**src/rtl/dmem_port_arbiter.sv**
```systemverilog
// dmem_port_arbiter: shares the single dmem port between the processor
// (fixed priority) and the graphics/game-state reader. A wait counter bounds
// graphics starvation: once graphics has been denied MAX_WAIT consecutive
// cycles, the processor is stalled for exactly one cycle (FORCE) so the
// graphics read goes through.
//
// The dmem syncram is clocked on ~clock. An address presented in cycle n is
// sampled on the falling edge of n, and dmem_q is captured into gfx_rdata on
// the rising edge that ends n. gfx_rvalid therefore pulses in cycle n+1.
//
// Ports
//   clock, reset           master clock, asynchronous active-low reset
//   cpu_req/addr/data/wren processor dmem access (wren qualified by req)
//   cpu_stall              processor holds PC/pipeline this cycle
//   gfx_req/addr           graphics read request (level-held until granted)
//   gfx_grant              graphics request accepted this cycle
//   gfx_rvalid/rdata       graphics read return, one-cycle pulse
//   dmem_addr/data/wren    to dmem syncram
//   dmem_q                 from dmem syncram
//   stat_bus               {stat_force, stat_gfx_acc, stat_cpu_acc}, only
//                          when DMEM_ARB_STATS_EN is defined
//
// Optional feature macro: DMEM_ARB_STATS_EN (access/force statistics).

module dmem_port_arbiter #(
  parameter int unsigned ADDR_W   = 12,
  parameter int unsigned DATA_W   = 32,
  parameter int unsigned MAX_WAIT = 8
) (
  input  logic              clock,
  input  logic              reset,
  input  logic              cpu_req,
  input  logic [ADDR_W-1:0] cpu_addr,
  input  logic [DATA_W-1:0] cpu_data,
  input  logic              cpu_wren,
  output logic              cpu_stall,
  input  logic              gfx_req,
  input  logic [ADDR_W-1:0] gfx_addr,
  output logic              gfx_grant,
  output logic              gfx_rvalid,
  output logic [DATA_W-1:0] gfx_rdata,
  output logic [ADDR_W-1:0] dmem_addr,
  output logic [DATA_W-1:0] dmem_data,
  output logic              dmem_wren,
  input  logic [DATA_W-1:0] dmem_q
`ifdef DMEM_ARB_STATS_EN
  ,
  output logic [47:0]       stat_bus
`endif
);

  localparam int unsigned CNT_W = 8;

  localparam logic [CNT_W-1:0] WAIT_MAX = CNT_W'(MAX_WAIT);

  typedef enum logic [0:0] {
    ST_NORMAL = 1'b0,
    ST_FORCE  = 1'b1
  } state_t;

  state_t           state;
  state_t           state_nxt;
  logic [CNT_W-1:0] wait_cnt;
  logic [CNT_W-1:0] wait_nxt;

  // State register.
  always_ff @(posedge clock or negedge reset) begin
    if (!reset) begin
      state <= ST_NORMAL;
    end else begin
      state <= state_nxt;
    end
  end

  // Port ownership, stall/grant, wait counter and next state.
  // Everything is forced to zero while reset is low so no write can leak out.
  always_comb begin
    state_nxt = ST_NORMAL;
    wait_nxt  = '0;
    cpu_stall = 1'b0;
    gfx_grant = 1'b0;
    dmem_addr = '0;
    dmem_data = '0;
    dmem_wren = 1'b0;

    if (reset) begin
      if ((state == ST_FORCE) && gfx_req) begin
        // Forced graphics slot: processor held for this one cycle.
        cpu_stall = 1'b1;
        gfx_grant = 1'b1;
        dmem_addr = gfx_addr;
      end else if (cpu_req) begin
        dmem_addr = cpu_addr;
        dmem_data = cpu_data;
        dmem_wren = cpu_wren;
      end else if (gfx_req) begin
        gfx_grant = 1'b1;
        dmem_addr = gfx_addr;
      end else begin
        dmem_addr = cpu_addr;
        dmem_data = cpu_data;
      end

      // Count consecutive denied graphics cycles; any grant or a dropped
      // request leaves wait_nxt at its zero default.
      if (gfx_req && !gfx_grant) begin
        wait_nxt = (wait_cnt < WAIT_MAX) ? (wait_cnt + CNT_W'(1)) : wait_cnt;
        if ((state == ST_NORMAL) && (wait_nxt == WAIT_MAX)) begin
          state_nxt = ST_FORCE;
        end
      end
    end
  end

  // Wait counter and graphics read-return pipeline.
  always_ff @(posedge clock or negedge reset) begin
    if (!reset) begin
      wait_cnt   <= '0;
      gfx_rvalid <= 1'b0;
      gfx_rdata  <= '0;
    end else begin
      wait_cnt   <= wait_nxt;
      gfx_rvalid <= gfx_grant;
      if (gfx_grant) begin
        gfx_rdata <= dmem_q;
      end
    end
  end

`ifdef DMEM_ARB_STATS_EN
  localparam int unsigned STAT_W = 16;

  logic [STAT_W-1:0] stat_cpu_acc;
  logic [STAT_W-1:0] stat_gfx_acc;
  logic [STAT_W-1:0] stat_force;
  logic              cpu_own;

  // The processor owns the port whenever it requests and is not stalled.
  assign cpu_own = cpu_req && !cpu_stall;

  // Saturating access/force counters.
  always_ff @(posedge clock or negedge reset) begin
    if (!reset) begin
      stat_cpu_acc <= '0;
      stat_gfx_acc <= '0;
      stat_force   <= '0;
    end else begin
      if (cpu_own && (stat_cpu_acc != '1)) begin
        stat_cpu_acc <= stat_cpu_acc + STAT_W'(1);
      end
      if (gfx_grant && (stat_gfx_acc != '1)) begin
        stat_gfx_acc <= stat_gfx_acc + STAT_W'(1);
      end
      if ((state == ST_FORCE) && (stat_force != '1)) begin
        stat_force <= stat_force + STAT_W'(1);
      end
    end
  end

  assign stat_bus = {stat_force, stat_gfx_acc, stat_cpu_acc};
`endif

endmodule

```
**config.mk**
```make
export PLATFORM = ihp-sg13g2
export DESIGN_NAME = dmem_port_arbiter
export DESIGN_NICKNAME = d
export VERILOG_FILES = /design/src/rtl/dmem_port_arbiter.sv
export SDC_FILE = /design/constraint.sdc
export NUM_CORES = 1
export LEC_CHECK = 0
export BUFFER_PORTS_ARGS = -buffer_cell sg13g2_buf_2
export CAP_MARGIN = 25
export CORE_ASPECT_RATIO = 0.75
export CORE_MARGIN = 22
export CORE_UTILIZATION = 43
export CTS_CLUSTER_SIZE = 6
export DETAILED_ROUTE_END_ITERATION = 10
export GPL_TIMING_DRIVEN = 0
export PLACE_DENSITY = 0.83
export SYNTH_ARGS = -nofsm -noshare
export SYNTH_HDL_FRONTEND = slang
export SYNTH_SLANG_ARGS = --single-unit
```
**constraint.sdc**
```tcl
create_clock -name clock -period 1.19 [get_ports clock]
set_input_delay 0.238 -clock clock [delete_from_list [all_inputs] [get_ports clock]]
set_output_delay 0.238 -clock clock [all_outputs]
set_load 0.05 [all_outputs]
```
==> metrics, run 1 <==
crit path time final 1.46 ns; post-synth top area share 53.2%; Ports 173; average size of a mapped cell 20.1 µm²; Unique masters post-synth 25; Logic pwr share 31.6%; initial antenna violation count 0; initial core utilization 44.5%; RSZ-0062 raised after global routing true; WL Metal3 4.54 mm; Slew HR 88.3%; I/O Buffers 172; CTS tree done; first-pass GRT wire length 18.6 mm; dominant synthesized flop cell dfrbpq_1; CTS Sinks 42; TritonCTS Buffers 9; reg-to-reg setup timing slack 0.05 ns; WL/cell 32.8 µm; # Taps 0; commonest non-fill, non-tap cell in the layout buf_2; WHS 0.210 ns; die height 126 µm; Area growth syn-to-layout 72.9%; Initial DRT Pass Iterations 4; Peak supply drop 11,300 µV; worst hold path class input port to flip-flop; Vias/cell 5.40; total track usage 9.02%; syn_nets 285; sequential share of the synthesized area 53.2%; top post-synthesis cells by area dfrbpq_1, mux2_1, and2_1; Metal2 wire length 8.54 mm; Metal4 WL 229 µm; Fillers 317; vias 2,192; worst-case clock buffer depth 2; fmax 0.685 GHz; # setup viols final 45; commonest cells after routing, fill and taps aside buf_2, buf_8, dfrbpq_1; total of warnings raised by yosys 1; Worst-path clk slew 0.04 ns; Max Cap Viol 0; dpl cell area 5570 µm²; share of cells above drive strength 1 53.4%; drt total wl 13.3 mm; Design Area, Final 6690 µm²; Net Sw Power 1140 µW; GR Util Metal4 0%; diodes inserted 0; critical path class flip-flop to output port; RD Place Congestion 0.581; data required time of the critical path 0.95 ns; vias in the first global route 2,259; Worst Slack Setup Final -0.269 ns; Final ANT Viol Nets 0; die width 154 µm; sequential power share 53.6%; Detail Placement HPWL 10.0 mm; Metal2 Use GR 26.7%; largest area contributor in the netlist dfrbpq_1; CP startpoint kind flip-flop; Data arrival, critical path 1.22 ns; grt Metal3 use 11.5%; grt total ovfl 0; register area 2060 µm²; DR iter-0 viols 140; htree depth 3; Die Area 19,400 µm²; Syn Inst Count 192; P_leak 0.213 µW; mapped cell area 3870 µm²; Finished Core Util 77.0%; outcome complete, but fails checks; largest net degree at the start of global routing 9; Crit. End Element output port; failing checks setup timing; Layout Nets 495; Sw Ratio 27.5%; Most Crowded Layer GR Metal2; core area 8690 µm²; clock power share 14.8%; CTS Root Buffer Type buf_4; max-fanout violation count 0; Skew-Pair Late Insertion Delay 0.22 ns; std cell rows 21; Hold Buf Count CTS 0; Final Hold Viols 0; fin. max-slew vios 0; Slew @ Worst Pin 0.294 ns; drt drc 0; power per cell area 616 nW/µm²; number of synthesized register bits 42; Clock Skews 0.00563 ns; Pint 2990 µW; multi-input logic area 1450 µm²; period utilisation layout 123%; CP Max Fanout 8
[cells by family after synthesis]
logic type	count (synthesis)	synth area share [%]
AO/OA/AOI/OAI	23	5.67
flip-flops	42	53.2
buffers and inverters	27	9.66
AND/OR/NAND/NOR	68	16.5
multiplexers	32	15.0
[Yosys cell counts (all sizes together), types with 2 or more instances]
library cell	count
nand3	14
dfrbpq	42
nand3b	2
mux2	32
inv	15
and2	40
o21ai	15
a21oi	6
nand2b	3
buf	12
nor2b	3
[sequential cells by signal, indices dropped and copies added, names as in the netlist]
register / cells
gfx_rdata: 32
gfx_rvalid: 1
state: 1
wait_cnt: 8
[critical path: stages (launching register included)]
cell and delay [ns]:
dfrbpq_1 0.18, nand2b_1 0.11, buf_8 0.09, a21o_2 0.15, buf_8 0.09, buf_16 0.07, o21ai_1 0.14, buf_4 0.17
[final timing paths]
check / cells past startpoint / to / from
worst max-delay path: 7 / dmem_addr[5] / state
worst min-delay path: 2 / gfx_rdata[26] / dmem_q[26]
worst max register to register: 8 / gfx_rdata[7] / state
worst min register to register: 1 / wait_cnt[7] / wait_cnt[7]
max in group asynchronous: 4 / gfx_rdata[14] / reset
min in group asynchronous: 1 / gfx_rdata[30] / reset
[power groups by stage]
stage,Clock (µW),Combinational [µW],Sequential (µW)
floorplan,0,369,2560
global placement,0,1090,2220
detailed placement,0,1110,2230
CTS,618,1270,2210
global route,673,1350,2220
finish,610,1300,2210
[layer usage]
layer   vias up  part of all wire, %
Metal5        -                    0
Metal4        0                  1.7
Metal3       44                   34
Metal2     1043                   64
Metal1     1105                    -
[final cells by class]
class | count | area share, %
Inverter | 15 | 1.22
Sequential cell | 42 | 30.8
Clock buffer | 9 | 1.95
Buffer | 11 | 4.64
Timing Repair Buffer | 200 | 39.3
Clock inverter | 6 | 0.488
Multi-Input combinational cell | 123 | 21.7
[metrics by stage]
stage          TNS, ns  power, µW  worst slack, ns  cells
2_1_floorplan   -0.520       2930          -0.0581    192
3_5_place_dp    -37.79       3340           -0.596    381
6_report         -8.37       4120           -0.269    406
5_1_grt         -11.30       4250           -0.329    406
4_1_cts          -7.85       4100           -0.242    404
3_3_place_gp    -36.68       3310           -0.584    364
[repair_timing]
| action | CTS | global route |
|---|---|---|
| endpoints found under the setup margin | 76 | 70 |
| pin swaps | 38 | 8 |
| resized for setup | 113 | 18 |
| setup buffers | 10 | 3 |
(Power assumes the default switching activity.)
==> inputs of run 2 (changes only) <==
Settings changed: ABC_AREA set to 1, CORE_UTILIZATION 43 to 42.
==> run 2 against run 1 <==
  * Global-route usage rose by 0.60 points
  * The run still ends with setup timing unresolved
  * Final cell count rose by 1.7%
  * Synthesized cell count did not move
  * Design area rose by 5.0%
  * Utilization rose by 4.9 points
  * Sequential share of layout area fell by 1.4 points
  * Register-to-register slack barely moved
  * Die area fell by 1.5%
  * Critical endpoint is now dmem_addr[10]
  * Clock-buffer cell count did not move
  * Worst setup slack improved by 0.035 ns
==> metrics, run 2 <==
core area 8570 µm² (-1.3%); # setup viols final 44 (-2.2%); crit path time final 1.42 ns (-0.0353 ns); crit path max-delay cell type dfrbpq_2; min-delay src dmem_q[0]; most frequent cells after synthesis dfrbpq_1, nor2b_1, mux2_1, nand2_1, inv_1; first-pass GRT wire length 19.3 mm (+3.6%); DR iter-0 viols 132 (-5.7%); syn_nets 285 (unchanged); register area 2060 µm² (about the same); CTS tree done; fin. max-slew vios 0 (unchanged); Critical path origin state; Max Cap Viol 0 (unchanged); CP peak stage delay 0.21 ns (+0.03 ns); grt total ovfl 0 (unchanged); Clock Skews 0.00222 ns (-0.00341 ns); worst hold path class input port to flip-flop; CP startpoint kind flip-flop; average size of a mapped cell 19.2 µm² (-4.5%); WHS 0.197 ns (-0.0134 ns); Pint 3030 µW (+1.5%); Hold Buf Count CTS 0 (unchanged); compound-gate portion of the synthesized area 3.44% (-2.2 points); outcome complete, but fails checks; Most Frequent Cell on Critical Path nand2_2; # Taps 0 (unchanged); largest family of logic cells by synthesized area simple AND/OR/NAND/NOR gates; Detail Placement HPWL 9.57 mm (-4.3%); Sw Ratio 27.3% (-0.23 points); vias in the first global route 2,293 (+1.5%); XOR/XNOR Fraction of Synth Area 0.393% (+0.39 points); diodes inserted 0 (unchanged); largest area contributor in the netlist dfrbpq_1; failing checks setup timing; Fillers 282 (-11%); CP top delay family buffers and inverters; fmax 0.702 GHz (+2.5%); Worst Slack Setup Final -0.234 ns (+0.0353 ns); P_leak 0.193 µW (-9.4%); Worst-path clk slew 0.04 ns (about the same); htree depth 3 (unchanged); Slew HR 91.0% (+2.8 points); Total Power 4170 µW (+1.2%); top post-synthesis cells by area dfrbpq_1, mux2_1, nor2b_1; Skew-Pair Late Insertion Delay 0.23 ns (about the same); drt total wl 13.9 mm (+4.8%); WL/cell 33.8 µm (+3.0%); number of synthesized register bits 42 (unchanged); CTS Root Buffer Type buf_4; share of cells above drive strength 1 63.2% (+9.7 points); TritonCTS Buffers 9 (unchanged); power per cell area 594 nW/µm² (-3.7%); CP Max Fanout 4 (-4); Logic pwr share 32.5% (+0.9 points); Crit. End Element output port; Initial DRT Pass Iterations 4 (unchanged); drt drc 0 (unchanged); total of warnings raised by yosys 1 (unchanged); Crit. path cell count 9 (+2); die height 125 µm (-0.73%); number of flip-flops in the largest register 32 (unchanged); Syn Inst Count 192 (unchanged); CTS Sinks 42 (unchanged); total track usage 9.62% (+0.60 points); Peak supply drop 10,000 µV (-11%); worst-case clock buffer depth 2 (unchanged); Final ANT Viol Nets 0 (unchanged); die width 152 µm (-0.80%); Die Area 19,100 µm² (-1.5%); Largest Register gfx_rdata; post-synthesis mux area share 15.7% (+0.71 points); initial core utilization 43.1% (-1.4 points); Unique masters post-synth 19 (-24%); placed cells 380 (-0.26%); sequential share of the synthesized area 55.7% (+2.5 points); cells on worst reg2reg path 8 (unchanged); mapped cell area 3690 µm² (-4.5%); Data arrival, critical path 1.19 ns (-0.03 ns); Area growth syn-to-layout 90.2%; sequential power share 52.8% (-0.8 points); clock power share 14.7% (about the same); RD Place Congestion 0.622 (+7.1%); Layout Nets 502 (+1.4%); Layout Cells excl Fill 413 (+1.7%); most numerous cell in the Yosys netlist dfrbpq_1; RSZ-0062 raised after global routing true; area share of and/or/nand/nor cells after synthesis 17.7% (+1.2 points); period utilisation layout 120% (-3.0 points); Crit path buffers/inverters 5 (+1); Slew @ Worst Pin 0.225 ns (-0.0696 ns); Ports 173 (unchanged); top flop regs gfx_rdata: 32 flops, wait_cnt: 8 flops; std cell rows 21 (unchanged); critical path class flip-flop to output port; largest net degree at the start of global routing 11 (+2); data required time of the critical path 0.95 ns (about the same); post-synth top area share 55.7% (+2.5 points); Final Hold Viols 0 (unchanged); max-fanout violation count 0 (unchanged); commonest non-fill, non-tap cell in the layout buf_2; vias 2,146 (-2.1%); I/O Buffers 172 (unchanged); Net Sw Power 1140 µW (+0.35%); Vias/cell 5.20 (-3.8%); commonest cells after routing, fill and taps aside buf_2, buf_8, dfrbpq_1; Hold Path Cell Cnt 2 (unchanged); initial antenna violation count 0 (unchanged); worst path cell trace inv_4 -> nand2_2 -> nand2_2 -> nand2_2 -> buf_8 -> buf_16 -> buf_16 -> o21ai_1 -> buf_4; multi-input logic area 1540 µm² (+6.0%); dominant synthesized flop cell dfrbpq_1; R2R Path Start state
==> run 2: cell count changes in the layout (fill, tap and decap cells not counted), sizes merged, moves of 2 or more <==
cell and change:
and2 -39, nor2b +33, nand2 +24, nand3 -11, nor2 +8, buf +5
a21oi -4, o21ai -3, inv +2, nand2b -2, nand3b -2
==> run 2: layer usage <==
| metal | routed length, µm | global-route usage, % | share of wire [%] | vias to the layer above |
|---|---|---|---|---|
| Metal5 | 0 | 0 | 0 | - |
| Metal4 | 572 | 0.146 | 4.1 | 0 |
| Metal3 | 5670 | 14.3 | 41 | 76 |
| Metal2 | 7700 | 25.5 | 55 | 981 |
| Metal1 | - | - | - | 1089 |
==> run 2: worst paths after layout <==
path,to,slack (ns)
min reg2reg,wait_cnt[5],0.29
max,dmem_addr[10],-0.23
max reg2reg,gfx_rdata[9],0.05
min,gfx_rdata[0],0.20
min in group asynchronous,gfx_rvalid,0.36
max in group asynchronous,gfx_rdata[23],0.38
==> run 2: timing repair <==
item / CTS / global route
setup buffers: 14 / 5
pin swaps: 4 / 3
resized for setup: 166 / 20
endpoints found under the hold margin: 0 / 0
setup endpoints to repair: 87 / 61
==> run 2: cell type report <==
| type | instances | share of cell area [%] |
|---|---|---|
| Buffer | 9 | 3.95 |
| Clock buffer | 9 | 1.86 |
| Clock inverter | 6 | 0.465 |
| Inverter | 17 | 1.39 |
| Multi-Input combinational cell | 123 | 21.9 |
| Sequential cell | 42 | 29.3 |
| Timing Repair Buffer | 207 | 41.1 |
==> run 2: cells by family (layout without fill, tap and decap cells) <==
family,count (synthesis),in the layout
and+or+nand+nor,76,76
buffers and inverters,27,248
AOI/OAI and AO/OA,14,14
xor gates and xnor gates,1,1
muxes,32,32
DFF,42,42
==> run 2: worst register-to-register path: cells and delay by family, from the launching register on <==
kind                   cells  stage delay [ns]
buffers and inverters      6             0.57
DFF                        1             0.21
muxes                      1             0.17
AOI/OAI and AO/OA          1             0.07
==> run 2: power by group through the flow <==
stage | Combinational, µW | Sequential [µW] | Clock [µW]
CTS | 1300 | 2200 | 623
finish | 1360 | 2200 | 615
detailed placement | 1090 | 2220 | 0
global placement | 1070 | 2220 | 0
global route | 1410 | 2210 | 677
floorplan | 356 | 2550 | 0
==> run 2: metrics by stage <==
| step | instance area (µm²) | util [%] | worst slack [ns] | setup TNS, ns |
|---|---|---|---|---|
| after floorplan | 3750 | - | 0.00358 | 0 |
| after global placement | 5310 | 61.9 | -0.579 | -32.10 |
| after detailed placement | 5420 | 63.3 | -1.20 | -53.91 |
| after CTS | 6810 | 79.4 | -0.170 | -5.68 |
| after global routing | 7030 | 81.9 | -0.284 | -10.26 |
| final | 7030 | 81.9 | -0.234 | -7.18 |
==> inputs of run 3 (changes only) <==
Settings changed: GPL_TIMING_DRIVEN 0 to unset.
==> run 3 against run 2 <==
  * Power decreased by 3.2%
  * Critical endpoint is now dmem_addr[6]
  * Critical path type unchanged
  * Largest power group unchanged
  * The run still ends with setup timing unresolved
  * First-iteration DRC count decreased by 21%
  * Register-to-register slack improved by 0.11 ns
  * Clock skew about the same
  * Design area decreased by 11%
  * Hold slack improved by 0.0041 ns
  * Wire length decreased by 7.3%
  * Clock-buffer cell count unchanged
==> metrics, run 3 (synthesis gave the netlist of run 2 again) <==
max-fanout violation count 0 (unchanged); RSZ-0062 raised after global routing true; die width 152 µm (unchanged); std cell rows 21 (unchanged); Hold Buf Count CTS 0 (unchanged); Ports 173 (unchanged); Worst Slack Setup Final -0.137 ns (+0.0973 ns); Hold Path End gfx_rdata[15]; fin. max-slew vios 0 (unchanged); worst hold path class input port to flip-flop; initial antenna violation count 0 (unchanged); CP peak stage delay 0.20 ns (about the same); Most Frequent Cell on Critical Path nand2_2; CP startpoint kind flip-flop; number of flip-flops in the largest register 32 (unchanged); P_leak 0.213 µW (+9.9%); drt drc 0 (unchanged); Area growth syn-to-layout 69.5%; # setup viols final 41 (-6.8%); initial core utilization 43.1% (unchanged); largest net degree at the start of global routing 9 (-2); die height 125 µm (unchanged); share of cells above drive strength 1 59.4% (-3.8 points); DR iter-0 viols 104 (-21%); Metal2 wire length 7.17 mm (-7.0%); CP top delay family buffers and inverters; diodes inserted 0 (unchanged); Crit path buffers/inverters 4 (-1); crit path time final 1.33 ns (-0.0973 ns); power per cell area 645 nW/µm² (+8.6%); commonest non-fill, non-tap cell in the layout buf_2; Max Used Layer Metal4; Worst-path clk slew 0.04 ns (about the same); core area 8570 µm² (unchanged); Crit. End Element output port; drt total wl 12.9 mm (-7.3%); Metal4 WL 314 µm (-45%); total track usage 8.77% (-0.85 points); top flop regs gfx_rdata: 32 flops, wait_cnt: 8 flops; data required time of the critical path 0.95 ns (about the same); reg-to-reg setup timing slack 0.16 ns (+0.11 ns); R2R Path Start state; Slew HR 90.7% (-0.32 points); Largest Register gfx_rdata; min-delay src dmem_q[15]; vias in the first global route 2,198 (-4.1%); WL/cell 32.2 µm (-4.5%); sequential power share 54.6% (+1.8 points); fmax 0.754 GHz (+7.3%); first-pass GRT wire length 17.7 mm (-8.3%); reg-to-reg endpoint gfx_rdata[28]; Hold Path Cell Cnt 2 (unchanged); Peak supply drop 8600 µV (-14%); WL Metal3 5.45 mm (-3.9%); Net Sw Power 1110 µW (-2.8%); commonest cells after routing, fill and taps aside buf_2, dfrbpq_1, buf_8; cells on worst reg2reg path 5 (-3); I/O Buffers 172 (unchanged); RD Place Congestion 0.630 (+1.3%); worst path cell trace inv_4 -> nand2_2 -> nand2_2 -> nand2_2 -> buf_8 -> buf_16 -> o21ai_1 -> buf_4; Pint 2930 µW (-3.4%); Sw Ratio 27.4% (+0.13 points); Layout Nets 490 (-2.4%); CTS Sinks 42 (unchanged); Slew @ Worst Pin 0.233 ns (+0.00797 ns); Finished Core Util 73.1% (-8.9 points); clock power share 15.1% (+0.4 points); vias 2,098 (-2.2%); CP Max Fanout 8 (+4); Detail Placement HPWL 9.48 mm (-0.95%); Initial DRT Pass Iterations 4 (unchanged); Vias/cell 5.23 (+0.69%); Final Hold Viols 0 (unchanged); Die Area 19,100 µm² (unchanged); period utilisation layout 111% (-8.2 points); Clock Skews 0.00255 ns (+0.000328 ns); htree depth 3 (unchanged); Critical path origin state; Total Power 4040 µW (-3.2%); CTS Root Buffer Type buf_4; outcome complete, but fails checks; Logic pwr share 30.3% (-2.2 points); Skew-Pair Late Insertion Delay 0.23 ns (about the same); Final ANT Viol Nets 0 (unchanged); # Taps 0 (unchanged); grt total ovfl 0 (unchanged); TritonCTS Buffers 9 (unchanged); critical path class flip-flop to output port; crit path max-delay cell type dfrbpq_2; worst-case clock buffer depth 2 (unchanged); CTS tree done; failing checks setup timing; Data arrival, critical path 1.09 ns (-0.10 ns); Max Cap Viol 0 (unchanged)
-- run 3: changes by cell type in the layout (fill, tap and decap cells not counted) --
cell	change
a21oi_1	+1
nand2_1	+8
buf_4	+5
buf_8	-9
nor2b_1	+2
buf_2	+6
a21oi_2	-1
nand2_2	-8
buf_16	-14
nor2b_2	-2
-- run 3: worst max-delay path by stage --
| stage | endpoint | cells past startpoint |
|---|---|---|
| 2_1_floorplan | dmem_addr[10] | 6 |
| 3_3_place_gp | dmem_data[20] | 8 |
| 3_5_place_dp | dmem_addr[7] | 7 |
| 4_1_cts | dmem_addr[7] | 8 |
| 5_1_grt | dmem_addr[3] | 8 |
| 6_report | dmem_addr[6] | 8 |
-- run 3: per-stage QoR --
| stage | TNS [ns] | instance area, µm² | setup WS (ns) | hold slack [ns] | std cells |
|---|---|---|---|---|---|
| global placement | 0 | 5330 | -0.000000333 | 0.276 | 379 |
| CTS | -3.02 | 6160 | -0.117 | 0.190 | 401 |
| finish | -3.25 | 6260 | -0.137 | 0.201 | 401 |
| detailed placement | -0.143 | 5330 | -0.0392 | 0.280 | 379 |
| global route | -6.27 | 6260 | -0.198 | 0.174 | 401 |
| floorplan | 0 | 3750 | 0.00358 | 0.267 | 192 |
-- run 3: power by group through the flow --
stage,Sequential (µW),Clock [µW],Combinational [µW]
4_1_cts,2210,624,1200
3_3_place_gp,2220,0,1060
2_1_floorplan,2550,0,356
3_5_place_dp,2220,0,1080
5_1_grt,2220,687,1270
6_report,2210,608,1230
-- run 3: repair_timing --
item                                    in CTS  in global routing
pin swaps                                    4                  3
setup buffers                                7                  0
gates resized for setup                    105                 18
endpoints found under the setup margin      45                 46
-- run 3: worst register-to-register path, delay by kind of cell (launching register included) --
family                 cells  stage delay, ns
buffers and inverters      3            0.40
DFF                        1            0.21
muxes                      1            0.19
AOI/OAI and AO/OA          1            0.12
-- run 3: area by class of cell --
class | instances | area (µm²)
repair buffers | 204 | 2450
flip-flops and latches | 42 | 2060
multi-input cells | 123 | 1500
fillers | 361 | 2310
clock buffers | 9 | 131
inverters | 17 | 98.0
clock inverters | 6 | 32.7
-- run 3: per-layer routing --
metal	track usage, %	up-vias
Metal4	0	0
Metal3	13.4	47
Metal5	0	-
Metal2	22.9	990
Metal1	-	1061
